===== src/rtl/vend_controller_if.sv =====
// Handshake bundle between the vending controller and its coin, keypad, motor and change-return peripherals.
interface vend_controller_if;
  logic [1:0] coin;
  logic [1:0] sel;
  logic       cancel;
  logic       vend_req;
  logic       vend_id;
  logic       vend_ack;
  logic       chg_req;
  logic       chg_ack;
  logic [3:0] credit;
  logic       busy;
  logic       coin_reject;
  logic       sel_short;

  modport slave (
    input  coin, sel, cancel, vend_ack, chg_ack,
    output vend_req, vend_id, chg_req, credit, busy, coin_reject, sel_short
  );

  modport master (
    output coin, sel, cancel, vend_ack, chg_ack,
    input  vend_req, vend_id, chg_req, credit, busy, coin_reject, sel_short
  );
endinterface


===== src/rtl/vend_controller.sv =====
// Two-product vending controller: collects coins, vends, returns change one unit per ack, refunds on cancel or idle timeout.
module vend_controller #(
  parameter int unsigned PRICE_A = 3,
  parameter int unsigned PRICE_B = 4,
  parameter int unsigned TIMEOUT = 255
) (
  input  logic            clk,
  input  logic            rst,
  vend_controller_if.slave bus
);

  localparam logic [1:0] S_IDLE    = 2'd0;
  localparam logic [1:0] S_COLLECT = 2'd1;
  localparam logic [1:0] S_VEND    = 2'd2;
  localparam logic [1:0] S_CHANGE  = 2'd3;

  localparam logic [3:0] PA       = 4'(PRICE_A);
  localparam logic [3:0] PB       = 4'(PRICE_B);
  localparam logic [7:0] TMR_LAST = 8'(TIMEOUT - 1);

  logic [1:0] state_q, state_d;
  logic [3:0] credit_q, credit_d;
  logic [7:0] tmr_q, tmr_d;
  logic       vend_id_q, vend_id_d;
  logic       coin_reject_q, coin_reject_d;
  logic       sel_short_q, sel_short_d;
  logic       vend_req_q, chg_req_q, busy_q;

  logic [4:0] coin_val;
  logic [4:0] coin_sum;
  logic       coin_vld, sel_vld, coin_acc;
  logic [3:0] price;

  always_comb begin
    coin_val = (bus.coin == 2'b01) ? 5'd1 : (bus.coin == 2'b10) ? 5'd2 : 5'd0;
    coin_vld = (coin_val != 5'd0);
    coin_sum = {1'b0, credit_q} + coin_val;
    sel_vld  = (bus.sel == 2'b01) || (bus.sel == 2'b10);
    price    = (bus.sel == 2'b10) ? PB : PA;
  end

  always_comb begin
    state_d       = state_q;
    credit_d      = credit_q;
    tmr_d         = tmr_q;
    vend_id_d     = vend_id_q;
    coin_reject_d = 1'b0;
    sel_short_d   = 1'b0;
    coin_acc      = 1'b0;

    case (state_q)
      S_IDLE: begin
        if (coin_vld) begin
          credit_d = coin_sum[3:0];
          state_d  = S_COLLECT;
          tmr_d    = '0;
        end
      end

      S_COLLECT: begin
        // Priority cancel > successful sel > coin; a short sel still lets the coin through.
        if (bus.cancel) begin
          state_d       = S_CHANGE;
          coin_reject_d = coin_vld;
          tmr_d         = '0;
        end else if (sel_vld && (credit_q >= price)) begin
          state_d       = S_VEND;
          credit_d      = credit_q - price;
          vend_id_d     = (bus.sel == 2'b10);
          coin_reject_d = coin_vld;
          tmr_d         = '0;
        end else begin
          sel_short_d   = sel_vld;
          coin_acc      = coin_vld && !coin_sum[4];
          coin_reject_d = coin_vld && coin_sum[4];
          if (coin_acc)
            credit_d = coin_sum[3:0];
          if (coin_acc || sel_vld) begin
            tmr_d = '0;
          end else if (tmr_q == TMR_LAST) begin
            state_d = S_CHANGE;
            tmr_d   = '0;
          end else begin
            tmr_d = tmr_q + 8'd1;
          end
        end
      end

      S_VEND: begin
        coin_reject_d = coin_vld;
        if (bus.vend_ack)
          state_d = (credit_q != 4'd0) ? S_CHANGE : S_IDLE;
      end

      S_CHANGE: begin
        coin_reject_d = coin_vld;
        if (chg_req_q && bus.chg_ack)
          credit_d = credit_q - 4'd1;
        if (credit_d == 4'd0)
          state_d = S_IDLE;
      end

      default: state_d = S_IDLE;
    endcase
  end

  always_ff @(posedge clk or posedge rst) begin
    if (rst) begin
      state_q       <= S_IDLE;
      credit_q      <= '0;
      tmr_q         <= '0;
      vend_id_q     <= 1'b0;
      coin_reject_q <= 1'b0;
      sel_short_q   <= 1'b0;
      vend_req_q    <= 1'b0;
      chg_req_q     <= 1'b0;
      busy_q        <= 1'b0;
    end else begin
      state_q       <= state_d;
      credit_q      <= credit_d;
      tmr_q         <= tmr_d;
      vend_id_q     <= vend_id_d;
      coin_reject_q <= coin_reject_d;
      sel_short_q   <= sel_short_d;
      // Request/busy flags registered from next-state so they track the state without decode glitches.
      vend_req_q    <= (state_d == S_VEND);
      chg_req_q     <= (state_d == S_CHANGE) && (credit_d != 4'd0);
      busy_q        <= (state_d == S_VEND) || (state_d == S_CHANGE);
    end
  end

  assign bus.vend_req    = vend_req_q;
  assign bus.vend_id     = vend_id_q;
  assign bus.chg_req     = chg_req_q;
  assign bus.credit      = credit_q;
  assign bus.busy        = busy_q;
  assign bus.coin_reject = coin_reject_q;
  assign bus.sel_short   = sel_short_q;

endmodule


===== src/flat_wrapper.sv =====
// flat-port wrapper written by rule: the top's interface ports become plain ports
module vend_controller_flat 
#(
  parameter int unsigned PRICE_A = 3,
  parameter int unsigned PRICE_B = 4,
  parameter int unsigned TIMEOUT = 255
)
  (clk, rst, bus_coin, bus_sel, bus_cancel, bus_vend_ack, bus_chg_ack, bus_vend_req, bus_vend_id, bus_chg_req, bus_credit, bus_busy, bus_coin_reject, bus_sel_short);
  vend_controller_if bus_i ();
  input  logic clk;
  input  logic rst;
  input wire logic [$bits(bus_i.coin)-1:0] bus_coin;
  input wire logic [$bits(bus_i.sel)-1:0] bus_sel;
  input wire logic [$bits(bus_i.cancel)-1:0] bus_cancel;
  input wire logic [$bits(bus_i.vend_ack)-1:0] bus_vend_ack;
  input wire logic [$bits(bus_i.chg_ack)-1:0] bus_chg_ack;
  output wire logic [$bits(bus_i.vend_req)-1:0] bus_vend_req;
  output wire logic [$bits(bus_i.vend_id)-1:0] bus_vend_id;
  output wire logic [$bits(bus_i.chg_req)-1:0] bus_chg_req;
  output wire logic [$bits(bus_i.credit)-1:0] bus_credit;
  output wire logic [$bits(bus_i.busy)-1:0] bus_busy;
  output wire logic [$bits(bus_i.coin_reject)-1:0] bus_coin_reject;
  output wire logic [$bits(bus_i.sel_short)-1:0] bus_sel_short;
  assign bus_i.coin = bus_coin;
  assign bus_i.sel = bus_sel;
  assign bus_i.cancel = bus_cancel;
  assign bus_i.vend_ack = bus_vend_ack;
  assign bus_i.chg_ack = bus_chg_ack;
  assign bus_vend_req = bus_i.vend_req;
  assign bus_vend_id = bus_i.vend_id;
  assign bus_chg_req = bus_i.chg_req;
  assign bus_credit = bus_i.credit;
  assign bus_busy = bus_i.busy;
  assign bus_coin_reject = bus_i.coin_reject;
  assign bus_sel_short = bus_i.sel_short;
  vend_controller #(.PRICE_A(PRICE_A), .PRICE_B(PRICE_B), .TIMEOUT(TIMEOUT)) u_core (.clk(clk), .rst(rst), .bus(bus_i));
endmodule

===== config.mk =====
export PLATFORM = ihp-sg13g2
export DESIGN_NAME = vend_controller_flat
export DESIGN_NICKNAME = d
export VERILOG_FILES = /design/src/rtl/vend_controller_if.sv /design/src/rtl/vend_controller.sv /design/src/flat_wrapper.sv
export SDC_FILE = /design/constraint.sdc
export NUM_CORES = 1
export LEC_CHECK = 0
export ABC_AREA = 1
export BUFFER_PORTS_ARGS = -buffer_cell sg13g2_buf_4
export CAP_MARGIN = 20
export CORE_MARGIN = 25
export CORE_UTILIZATION = 45
export DETAILED_ROUTE_END_ITERATION = 6
export HOLD_SLACK_MARGIN = 0.08
export MAX_ROUTING_LAYER = Metal4
export PLACE_DENSITY = 0.72
export SLEW_MARGIN = 20
export SYNTH_ARGS = -nofsm -noshare
export SYNTH_HDL_FRONTEND = slang
export SYNTH_SLANG_ARGS = --single-unit

===== constraint.sdc =====
create_clock -name clk -period 1.4 [get_ports clk]
set_clock_uncertainty 0.1 [all_clocks]
set_input_delay 0.07 -clock clk [delete_from_list [all_inputs] [get_ports clk]]
set_output_delay 0.07 -clock clk [all_outputs]
set_load 0.05 [all_outputs]

==> Word level (Yosys, flattened, before mapping) <==
Index checks and enable logic that the tools add are counted.
{ "word_totals": {"out_inout_bits": 10, "mem_count": 0, "rom_bits": 0, "word_cells": 75, "ff_bits": 20, "input_bits": 9, "ramBits": 0, "latchBits": 0} }
{ "op_classes": {"div": 0, "shifts": 0, "addsub": 4, "muxes": 31, "n_bitwise": 1, "n_eq_ne": 11, "multipliers": 0, "reduce_logical": 18, "order_cmp": 1} }
{ "ops": {"columns": ["op", "count"], "rows": [
  ["8-bit 2-to-1 mux", 5],
  ["4-bit 2-to-1 mux", 6],
  ["2-bit 2-to-1 mux", 9],
  ["8-bit case mux with 2 select lines", 1],
  ["2-bit equality test, second input constant", 6],
  ["4-bit case mux with 3 select lines", 1],
  ["8-bit by 1-bit adder with 8-bit output, second input constant", 1],
  ["8-bit equality test, second input constant", 1],
  ["2-bit case mux with 4 select lines", 1],
  ["4-bit nonzero test", 2],
  ["2-bit by 1-bit equality test with 1-bit output, second input constant", 3],
  ["4-bit by 5-bit adder with 5-bit output", 1],
  ["1-bit logical AND", 5],
  ["1-bit 2-to-1 mux", 5],
  ["5-bit 2-to-1 mux", 1],
  ["5-bit nonzero test", 1],
  ["4-bit >= comparator", 1],
  ["4-bit logical NOT", 1],
  ["4-bit by 1-bit subtractor with 4-bit output, second input constant", 1],
  ["4-bit subtractor", 1],
  ["1-bit logical OR", 3],
  ["3-bit 2-to-1 mux", 1],
  ["3-bit AND reduction", 1],
  ["2-bit logical NOT", 1],
  ["7 further kinds", 7]
]} }

==> Depth between registers and ports, before layout <==
Gate-level depths: netlist of run 1.
{ "logic_depth": {"depth_word": 13, "depth_mapped": 15, "depth_no_buf": 15} }

==> Worst setup path before layout of run 1 <==
No wires, ideal clock.
{ "synth_path": {"kind": "register to register", "from": "register u_core.credit_q[0] (netlist: u_core.bus.credit[0])", "to": "register u_core.chg_req_q (netlist: u_core.bus.chg_req)", "synth_period_minus_slack_ns": 1.455, "setup_time_ns": 0.118, "arrival_ns": 1.237, "path_slack_ns": -0.055, "stages_incl_launch_ff": 14, "cell_sequence": "dfrbpq_1 > buf_8 > nand3_1 > nand2_2 > nand4_1 > nand2_2 > nand3_1 > nand2_1 > nand2_2 > nand2_2 > nand2_2 > nand2_2 > nand2_2 > nor2_2"} }
{ "synth_via": {"elab_chain_len": 10, "word_cells_on_any_way": 27} }
{ "synth_lines": {"columns": ["element", "line_no", "text"], "rows": [
  ["from (decl)", "vend_controller.sv:22", "logic [3:0] credit_q, credit_d;"],
  ["from (signal assigned)", "vend_controller.sv:120", "credit_q <= credit_d;"],
  ["4-bit by 5-bit adder with 5-bit output", "vend_controller.sv:37", "coin_sum = {1'b0, credit_q} + coin_val;"],
  ["1-bit logical NOT", "vend_controller.sv:74", "coin_acc = coin_vld && !coin_sum[4];"],
  ["1-bit logical AND", "vend_controller.sv:74", null],
  ["1-bit logical OR", "vend_controller.sv:78", "if (coin_acc || sel_vld) begin"],
  ["2-bit 2-to-1 mux", "vend_controller.sv:78", null],
  ["2-bit 2-to-1 mux", "vend_controller.sv:66", "end else if (sel_vld && (credit_q >= price)) begin"],
  ["2-bit 2-to-1 mux", "vend_controller.sv:62", "if (bus.cancel) begin"],
  ["2-bit case mux with 4 select lines *", "vend_controller.sv:51", "case (state_q)"],
  ["via u_core.state_d[0]", "vend_controller.sv:21", "logic [1:0] state_q, state_d;"],
  ["2-bit equality test *", "vend_controller.sv:127", "chg_req_q <= (state_d == S_CHANGE) && (credit_d != 4'd0);"],
  ["1-bit logical AND *", "vend_controller.sv:127", null],
  ["to (signal assigned)", "vend_controller.sv:127", null],
  ["to (decl)", "vend_controller.sv:27", "logic vend_req_q, chg_req_q, busy_q;"]
]} }
The timed path passes the listed nets; every way through them passes the cells marked *. The select of a mux whose other input is x is not followed.
A chain may end at the register's enable or synchronous reset.

==> Final worst setup path of run 1 <==
{ "layout_path": {"from": "register u_core.credit_q[0] (netlist: u_core.bus.credit[0])", "to": "register u_core.chg_req_q (netlist: u_core.bus.chg_req)"} }
{ "layout_via": {"word_cells_on_any_way": 27} }
{ "layout_rtl": {"columns": ["element", "line_no", "text"], "rows": [
  ["4-bit by 5-bit adder with 5-bit output", "vend_controller.sv:37", null],
  ["1-bit logical NOT", "vend_controller.sv:74", null],
  ["1-bit logical AND", "vend_controller.sv:74", null],
  ["4-bit 2-to-1 mux", "vend_controller.sv:76", "if (coin_acc)"],
  ["4-bit 2-to-1 mux", "vend_controller.sv:66", null],
  ["4-bit 2-to-1 mux", "vend_controller.sv:62", null],
  ["4-bit case mux with 3 select lines *", "vend_controller.sv:51", null],
  ["via u_core.credit_d[2]", "vend_controller.sv:22", null],
  ["4-bit nonzero test *", "vend_controller.sv:127", null],
  ["1-bit logical AND *", "vend_controller.sv:127", null]
]} }
Marked as above.

==> results.toml, run 1 <==
[run_status]
status = "completed"

[placed_design]
dp_hpwl_um = 3840
gp_congestion = 0.593
port-buffer-count = 18
pre_cts_slack_ns = 0.0533

[timing]
fin_hold_ws_ns = 0.116
rsz0062_at_grt = "no"
max_freq_ghz = 0.752
max-slew-margin-rel_pct = 91.4
setup_tns_ns = 0
drv_slew = 0
min_period_ns = 1.33
drv_fanout = 0
setup_slack_ns = 0.0706
period_share_pct = 95.0
hold_viol = 0
setup_viol = 0
worst_pin_slew_ns = 0.215

[floorplan]
ioPinCount = 19
die-height_um = 123
coreArea_um2 = 4930
die_w_um = 123
start_util_pct = 48.9
num_rows = 18
tap_cells = 0
die-area_um2 = 15200

[clock_network]
clk_latency_ns = 0.19
clockBufferDepth = 2
clock-sinks = 19
path_clk_slew_ns = 0.05
ctsHtreeMaxLevel = 2
cts_buffers = 5
tritoncts = "built"
clock-root-buffer = "buf_4"

[worst_setup_path]
crit_path_start_kind = "flip-flop"
path_class = "flip-flop to flip-flop"
cp.required_ns = 1.38
crit_arrival_ns = 1.31
crit_path_max_fanout = 6
setup.worst_path.end_class = "flip-flop"

[synth]
synthCells = 189
synthesis.area_um2 = 2410
synth_area_leaders = "dfrbpq_1 39%, nand2_1 11%, nor2_1 7.8%"
synth_top_area_share_pct = 38.6
yosys_warnings = 1
syn-num-nets = 198
synth_cell_type_count = 23
netlist_top_cells_count = "38 x nand2_1, 29 x inv_1, 26 x nor2_1"
seq_area_frac_synth_pct = 38.6
synth.largest_area_cell = "dfrbpq_1"
synthFlopType = "dfrbpq_1"
ys_ff_latch = 19
yosysMostFrequentCell = "nand2_1"
syn_avg_cell_area_um2 = 12.7

[routing]
wire_per_inst_um = 21.1
wl_metal3_um = 2320
routed-wl-metal4_um = 179
first_pass_iters = 4
dr_total_vias = 1343
wl_um = 4960
drc_errors = 0
drtAntennaViolNets = 0
wl_metal2_um = 2470
highest_layer = "Metal4"
vias_per_cell = 5.71
initialDrtViolationCount = 138

[power]
p_clk_share_pct = 11.1
vdd_drop_max_v = 0.0109
p_leak_nw = 137
p_comb_share_pct = 48.4
power_density_nw_per_um2 = 869
power_mw = 2.59
switching_power_mw = 1.03
seq_power_share_pct = 40.4
swShare_pct = 39.7
p_int_mw = 1.56

[global_routing]
grt_pass1_vias = 1390
grt.total_usage_pct = 6.30
antenna_found_initial = 0
grt_pass1_wl_um = 8100
grt_overflow = 0
grt_max_degree = 9

[finish]
final_layout_size_suffix_gt1_share_pct = 25.5
fillers = 281
post-route-util_pct = 60.5
areaGrowthSynthToFinish_pct = 23.8
antenna_cells = 0
finalNetCount = 243

[hold_path]
hold_path_class = "input pin to async pin"

[job]
drv_cap = 0
[layer usage]
| metal | vias up | GRT usage, % |
|---|---|---|
| Metal1 | 709 | - |
| Metal2 | 598 | 11.0 |
| Metal3 | 36 | 7.57 |
| Metal4 | 0 | 0 |
| Metal5 | - | - |
[through the flow]
step / cells / cell area, um2
finish: 235 / 2980
global route: 235 / 2980
CTS: 232 / 2930
detailed placement: 219 / 2750
global placement: 219 / 2750
floorplan: 189 / 2410
[cell type report]
cell class	instances	area [um2]	area share, %
clock buffers	7	87.1	2.92
clock inverters	1	5.44	0.182
inverters	30	167	5.60
multi-input cells	139	1310	44.0
flip-flops and latches	19	940	31.5
repair buffers	39	470	15.8
[sequential cells by signal, indices dropped and copies added (netlist names)]
name	flops
u_core.tmr_q	8
u_core.bus.credit	4
u_core.bus.busy	1
u_core.bus.chg_req	1
u_core.bus.coin_reject	1
u_core.bus.sel_short	1
u_core.bus.vend_id	1
u_core.bus.vend_req	1
u_core.state_q	1
[worst paths after layout]
check                                     startpoint            endpoint  slack [ns]  cells past startpoint
worst max-delay path            u_core.bus.credit[0]  u_core.bus.chg_req        0.07                     10
max in group asynchronous                        rst     u_core.bus.busy        0.82                      3
min in group clk                  u_core.bus.vend_id  u_core.bus.vend_id        0.20                      2
worst max register to register  u_core.bus.credit[0]  u_core.bus.chg_req        0.07                     10
worst min register to register    u_core.bus.vend_id  u_core.bus.vend_id        0.20                      2
worst min-delay path                             rst     u_core.tmr_q[4]        0.12                      2
[power by group through the flow]
stage | combinational (mW) | clock (mW) | sequential, mW
floorplan | 0.665 | 0 | 1.21
finish | 1.26 | 0.289 | 1.05
detailed placement | 1.21 | 0 | 1.05
global placement | 1.20 | 0 | 1.04
CTS | 1.22 | 0.293 | 1.04
global route | 1.38 | 0.315 | 1.07
[cells by family (layout without fill, tap and decap cells)]
family | Yosys count | count (layout) | share of synthesized area (%)
and+or+nand+nor | 106 | 106 | 38.7
buffers and inverters | 31 | 77 | 7.83
AOI/OAI and AO/OA | 25 | 25 | 10.0
DFF | 19 | 19 | 38.6
xor gates and xnor gates | 8 | 8 | 4.82
[worst max-delay path, cell delays in order, from the launching register on]
cell and delay, ns:
dfrbpq_2 0.20, buf_4 0.09, nor2_1 0.13, nand3_1 0.15, xnor2_1 0.12, a21oi_1 0.08
nand2_1 0.11, nor2_2 0.07, nand2_1 0.06, nor2_2 0.06, nor2_2 0.04
[cell usage in the layout (no fill, tap or decap), types with 2 or more instances in the layout]
cell,n
nand2_2,13
xnor2_1,7
inv_1,29
nand4_1,3
buf_1,15
nand2b_1,2
a21oi_1,13
dfrbpq_1,14
inv_2,2
nand2_1,36
nor2_2,7
dfrbpq_2,5
nor3_1,4
buf_4,24
nor2b_1,4
dlygate4sd3_1,5
nand3_1,7
nor3_2,5
a21o_1,2
buf_2,2
nor2_1,23
o21ai_1,7
[repair_timing]
action | 4_1_cts | 5_1_grt
hold endpoints to repair | 4 | 0
endpoints found under the setup margin | 0 | 10
setup buffers | 0 | 3
gates resized for setup | 0 | 11
hold buffers | 5 | 0
(Power assumes the default switching activity.)
==> run 2, diff against run 1 <==
==> constraint.sdc (replaced) <==
create_clock -name clk -period 1.4 [get_ports clk]
set_clock_uncertainty 0.1 [all_clocks]
set_input_delay 0 -clock clk [delete_from_list [all_inputs] [get_ports clk]]
set_output_delay 0 -clock clk [all_outputs]
set_load 0.05 [all_outputs]
==> run 2 against run 1 <==
Flip-flop and latch count did not move. Critical endpoint unchanged. Critical path type unchanged. Die area did not move. Highest routed layer unchanged. Clock power fell by 3%. Non-clock buffer count rose by 4.
==> results.toml, run 2 (synthesized netlist as in run 1, its figures left out) <==
[run_status]
status = "completed"

[finish]
top_register = "u_core.tmr_q"
stdcell_count = 239
finalNetCount = 247
final_cell_mix = "36 x nand2_1, 29 x inv_1, 24 x buf_4"
areaGrowthSynthToFinish_pct = 24.8
final_area_um2 = 3010
largest_register_ffs = 8
final_layout_size_suffix_gt1_share_pct = 23.0
antenna_cells = 0
final_common_cell = "nand2_1"

[worst_setup_path]
ff2ff_path_depth = 12
crit_path_max_fanout = 4
reg2reg_from = "u_core.bus.credit[0]"
setup.worst_path.end_class = "flip-flop"
reg2reg_to = "u_core.bus.chg_req"
cp-endpoint = "u_core.bus.chg_req"
crit_path_start_kind = "flip-flop"
worstSetupStartpoint = "u_core.bus.credit[0]"
path_class = "flip-flop to flip-flop"
reg2reg_slack_ns = 0.08
cp.required_ns = 1.38
crit_arrival_ns = 1.29

[power]
swShare_pct = 39.4
power_density_nw_per_um2 = 860
switching_power_mw = 1.02
p_clk_share_pct = 10.8
p_comb_share_pct = 49.0
p_int_mw = 1.57
seq_power_share_pct = 40.1
vdd_drop_max_v = 0.00907
p_leak_nw = 135
power_mw = 2.59

[floorplan]
die_w_um = 123
tap_cells = 0
die-height_um = 123
num_rows = 18
start_util_pct = 48.9
coreArea_um2 = 4930
ioPinCount = 19
die-area_um2 = 15200

[placed_design]
placed_area_um2 = 2750
dpl.cell_count = 219
port-buffer-count = 18
pre_cts_slack_ns = 0.0847
gp_congestion = 0.593
dp_hpwl_um = 3750

[timing]
drv_fanout = 0
min_period_ns = 1.32
period_share_pct = 94.2
max_freq_ghz = 0.759
setup_slack_ns = 0.0817
drv_slew = 0
hold_viol = 0
max-slew-margin-rel_pct = 90.9
worst_pin_slew_ns = 0.228
setup_viol = 0

[clock_network]
clock-root-buffer = "buf_4"
clk_latency_ns = 0.19
clockBufferDepth = 2
path_clk_slew_ns = 0.04
clock-sinks = 19
cts_buffers = 5
ctsHtreeMaxLevel = 2
tritoncts = "built"

[global_routing]
grt_max_degree = 9
grt_pass1_wl_um = 7870
antenna_found_initial = 0
grt_overflow = 0
grt.total_usage_pct = 6.11
grt_pass1_vias = 1380

[routing]
vias_per_cell = 5.63
drtAntennaViolNets = 0
wire_per_inst_um = 20.2
dr_total_vias = 1346
wl_um = 4830
drc_errors = 0
initialDrtViolationCount = 122
first_pass_iters = 4

[job]
drv_cap = 0

[hold_path]
hold_path_class = "input pin to flip-flop"
-- run 2: changes by cell type in the layout (fill, tap and decap cells not counted), sizes merged --
cell	before	now
buf	41	44
dlygate4sd3	5	6
-- run 2: per-stage QoR --
step / hold slack, ns / util, % / setup TNS [ns]
2_1_floorplan: 0.0317 / - / 0
3_3_place_gp: 0.121 / 55.8 / 0
3_5_place_dp: 0.137 / 55.8 / 0
4_1_cts: 0.0917 / 59.6 / 0
5_1_grt: 0.105 / 61.0 / -0.107
6_report: 0.0877 / 61.0 / 0
-- run 2: metal layers --
layer	GRT usage (%)	wire, um	up-vias
Metal2	10.2	2370	587
Metal3	7.64	2210	46
Metal4	0	252	0
Metal1	-	-	713
Metal5	-	0	-
-- run 2: area by class of cell --
type	count	area (um2)
clock buffers	7	87.1
clock inverters	1	5.44
fillers	279	1920
inverters	30	167
multi-input cells	139	1310
flip-flops and latches	19	936
repair buffers	43	504
-- run 2: worst max-delay path, cell delays in order, from the launching register on --
cell	delay, ns
dfrbpq_2	0.20
nand3_1	0.11
nand2_2	0.07
nand4_1	0.14
buf_1	0.12
a21oi_1	0.07
nand2_1	0.06
nand2_1	0.04
nand2_1	0.07
nor2_2	0.07
nand2_1	0.06
nor2_2	0.06
nor2_2	0.04
-- run 2: worst min path at each step --
| stage | startpoint | to | slack [ns] | depth (start not counted) |
|---|---|---|---|---|
| floorplan | bus_sel[1] | u_core.bus.vend_id | 0.03 | 2 |
| global placement | bus_sel[1] | u_core.bus.vend_id | 0.12 | 3 |
| detailed placement | bus_sel[1] | u_core.bus.vend_id | 0.14 | 3 |
| CTS | bus_sel[1] | u_core.bus.sel_short | 0.09 | 5 |
| global route | bus_sel[1] | u_core.tmr_q[0] | 0.10 | 6 |
| finish | bus_sel[1] | u_core.tmr_q[0] | 0.09 | 6 |
-- run 2: power by group through the flow --
stage | Combinational [mW] | Clock [mW] | Sequential [mW]
6_report | 1.27 | 0.280 | 1.04
4_1_cts | 1.22 | 0.290 | 1.04
5_1_grt | 1.40 | 0.313 | 1.06
3_3_place_gp | 1.20 | 0 | 1.04
2_1_floorplan | 0.665 | 0 | 1.21
3_5_place_dp | 1.20 | 0 | 1.04
-- run 2: what timing repair did --
item / CTS / global route
hold buffers: 6 / 0
hold endpoints to repair: 12 / 0
endpoints found under the setup margin: 0 / 3
gates resized for setup: 0 / 8
setup buffers: 0 / 6
==> run 3, diff against run 2 <==
--- a/config.mk
+++ b/config.mk
@@ -9,11 +9,11 @@
 export BUFFER_PORTS_ARGS = -buffer_cell sg13g2_buf_4
 export CAP_MARGIN = 20
 export CORE_MARGIN = 25
-export CORE_UTILIZATION = 45
+export CORE_UTILIZATION = 62
 export DETAILED_ROUTE_END_ITERATION = 6
 export HOLD_SLACK_MARGIN = 0.08
 export MAX_ROUTING_LAYER = Metal4
-export PLACE_DENSITY = 0.72
+export PLACE_DENSITY = 0.93
 export SLEW_MARGIN = 20
 export SYNTH_ARGS = -nofsm -noshare
 export SYNTH_HDL_FRONTEND = slang
==> constraint.sdc (replaced) <==
create_clock -name clk -period 1.6 [get_ports clk]
set_clock_uncertainty 0.1 [all_clocks]
set_input_delay 0 -clock clk [delete_from_list [all_inputs] [get_ports clk]]
set_output_delay 0 -clock clk [all_outputs]
set_load 0.05 [all_outputs]
==> run 3 against run 2 <==
Wire length rose by 0.75%. Global-route usage is 1.9 points higher. Combinational power decreased by 18%. Core utilization grew 16 points. Cell count decreased by 6.3%. Design area decreased by 4.6%. Clock power decreased by 40%. Die area fell by 17%. Sequential power down 12%. Register-to-register slack gained 0.06 ns.
==> results.toml, run 3 (synthesized netlist as in run 1, its figures left out) <==
[global_routing]
grt.total_usage_pct = 8.03
grt_pass1_wl_um = 8220
antenna_found_initial = 0
grt_overflow = 0
grt_max_degree = 9
grt_pass1_vias = 1366

[power]
seq_power_share_pct = 43.1
switching_power_mw = 0.855
vdd_drop_max_v = 0.00704
power_mw = 2.12
p_int_mw = 1.26
p_clk_share_pct = 7.9
p_comb_share_pct = 49.0
power_density_nw_per_um2 = 738
p_leak_nw = 69.8
swShare_pct = 40.4

[clock_network]
cts_buffers = 5
clock-sinks = 19
path_clk_slew_ns = 0.07
clock-root-buffer = "buf_2"
ctsHtreeMaxLevel = 2
clk_latency_ns = 0.19
tritoncts = "built"
clockBufferDepth = 2

[placed_design]
port-buffer-count = 18
dp_hpwl_um = 3860
gp_congestion = 0.601
placed_area_um2 = 2670
dpl.cell_count = 209

[timing]
setup_viol = 0
period_share_pct = 91.8
worst_pin_slew_ns = 0.256
max_freq_ghz = 0.681
setup_tns_ns = 0
drv_slew = 0
min_period_ns = 1.47
max-slew-margin-rel_pct = 89.8
drv_fanout = 0
hold_viol = 0
fin_hold_ws_ns = 0.0881

[routing]
initialDrtViolationCount = 134
wl_metal3_um = 1970
first_pass_iters = 4
drc_errors = 0
dr_total_vias = 1349
wl_metal2_um = 2500
vias_per_cell = 6.02
wire_per_inst_um = 21.7
highest_layer = "Metal4"
drtAntennaViolNets = 0
routed-wl-metal4_um = 398
wl_um = 4870

[floorplan]
die_w_um = 112
num_rows = 16
die-height_um = 112
die-area_um2 = 12600
coreArea_um2 = 3720
start_util_pct = 64.8
ioPinCount = 19
tap_cells = 0

[worst_setup_path]
worstSetupStartpoint = "bus_sel[0]"
cp.required_ns = 1.58
path_cells = "dlygate4sd3_1, buf_4, inv_1, nand2_2, nand3_1, nand2_2, nand2_2, inv_1, nand2_1, o21ai_1, dlygate4sd3_1"
reg2reg_to = "u_core.bus.chg_req"
ff2ff_path_depth = 12
crit_path_max_fanout = 4
cp_common_cell = "nand2_2"
crit_arrival_ns = 1.45
setup.worst_path.end_class = "flip-flop"
reg2reg_slack_ns = 0.14
path_class = "input pin to flip-flop"
reg2reg_from = "u_core.bus.credit[0]"
cp_slowest_stage_delay_ns = 0.39
cpMaxStageDelayCell = "dlygate4sd3_1"
crit_path_start_kind = "input pin"

[run_status]
status = "completed"

[finish]
areaGrowthSynthToFinish_pct = 19.1
finalNetCount = 234
largest_register_ffs = 8
top_register = "u_core.tmr_q"
final_cell_mix = "36 x nand2_1, 30 x inv_1, 25 x nor2_1"
final_common_cell = "nand2_1"
antenna_cells = 0
stdcell_count = 224
final_area_um2 = 2870
final_layout_size_suffix_gt1_share_pct = 21.4

[hold_path]
hold_depth = 5
hold_path_class = "input pin to flip-flop"
min_from = "bus_chg_ack"
min_to = "u_core.bus.credit[3]"

[job]
drv_cap = 0
==> run 3: cell count changes in the layout (fill, tap and decap cells not counted), sizes merged <==
cell,change
buf,-17
dlygate4sd3,+2
==> run 3: power groups by stage <==
| stage | clock [mW] | combinational (mW) | sequential, mW |
|---|---|---|---|
| finish | 0.167 | 1.04 | 0.913 |
| global route | 0.193 | 1.15 | 0.928 |
| CTS | 0.171 | 1.02 | 0.913 |
| detailed placement | 0 | 0.992 | 0.925 |
| global placement | 0 | 0.959 | 0.920 |
| floorplan | 0 | 0.582 | 1.06 |
==> run 3: area by class of cell <==
type	instances	area (um2)
multi-input combinational	139	1300
sequential	19	931
fill	175	847
timing repair buffer	30	421
inverter	30	165
clock buffer	5	45.4
clock inverter	1	5.44
==> run 3: stage by stage <==
stage | util, % | worst slack [ns]
finish | 77.2 | 0.132
detailed placement | 71.8 | 0.192
CTS | 76.7 | 0.108
global route | 77.2 | -0.00138
floorplan | - | 0.145
global placement | 71.8 | 0.241
==> run 3: worst max-delay path: cells and delay by family <==
kind | cells | cell delay (ns)
buffers and inverters | 5 | 0.94
AOI/OAI and AO/OA | 1 | 0.10
and+or+nand+nor | 5 | 0.41
==> run 3: what timing repair did <==
| action | in CTS | in global routing |
|---|---|---|
| hold buffers | 8 | 0 |
| setup buffers | 0 | 1 |
| endpoints found under the setup margin | 0 | 3 |
| endpoints found under the hold margin | 8 | 0 |
| resized for setup | 0 | 3 |
==> run 3: how the worst max path moves through the flow <==
stage / to / slack, ns / depth (start not counted)
5_1_grt: u_core.bus.chg_req / -0.001 / 12
6_report: u_core.bus.vend_id / 0.13 / 11
3_3_place_gp: u_core.bus.chg_req / 0.24 / 13
4_1_cts: u_core.bus.vend_id / 0.11 / 11
2_1_floorplan: u_core.bus.chg_req / 0.15 / 13
3_5_place_dp: u_core.bus.chg_req / 0.19 / 13
==> run 3: layer usage <==
layer | vias up | GRT usage, %
Metal1 | 683 | -
Metal2 | 591 | 15.8
Metal3 | 75 | 8.11
Metal4 | 0 | 0.114
Metal5 | - | -
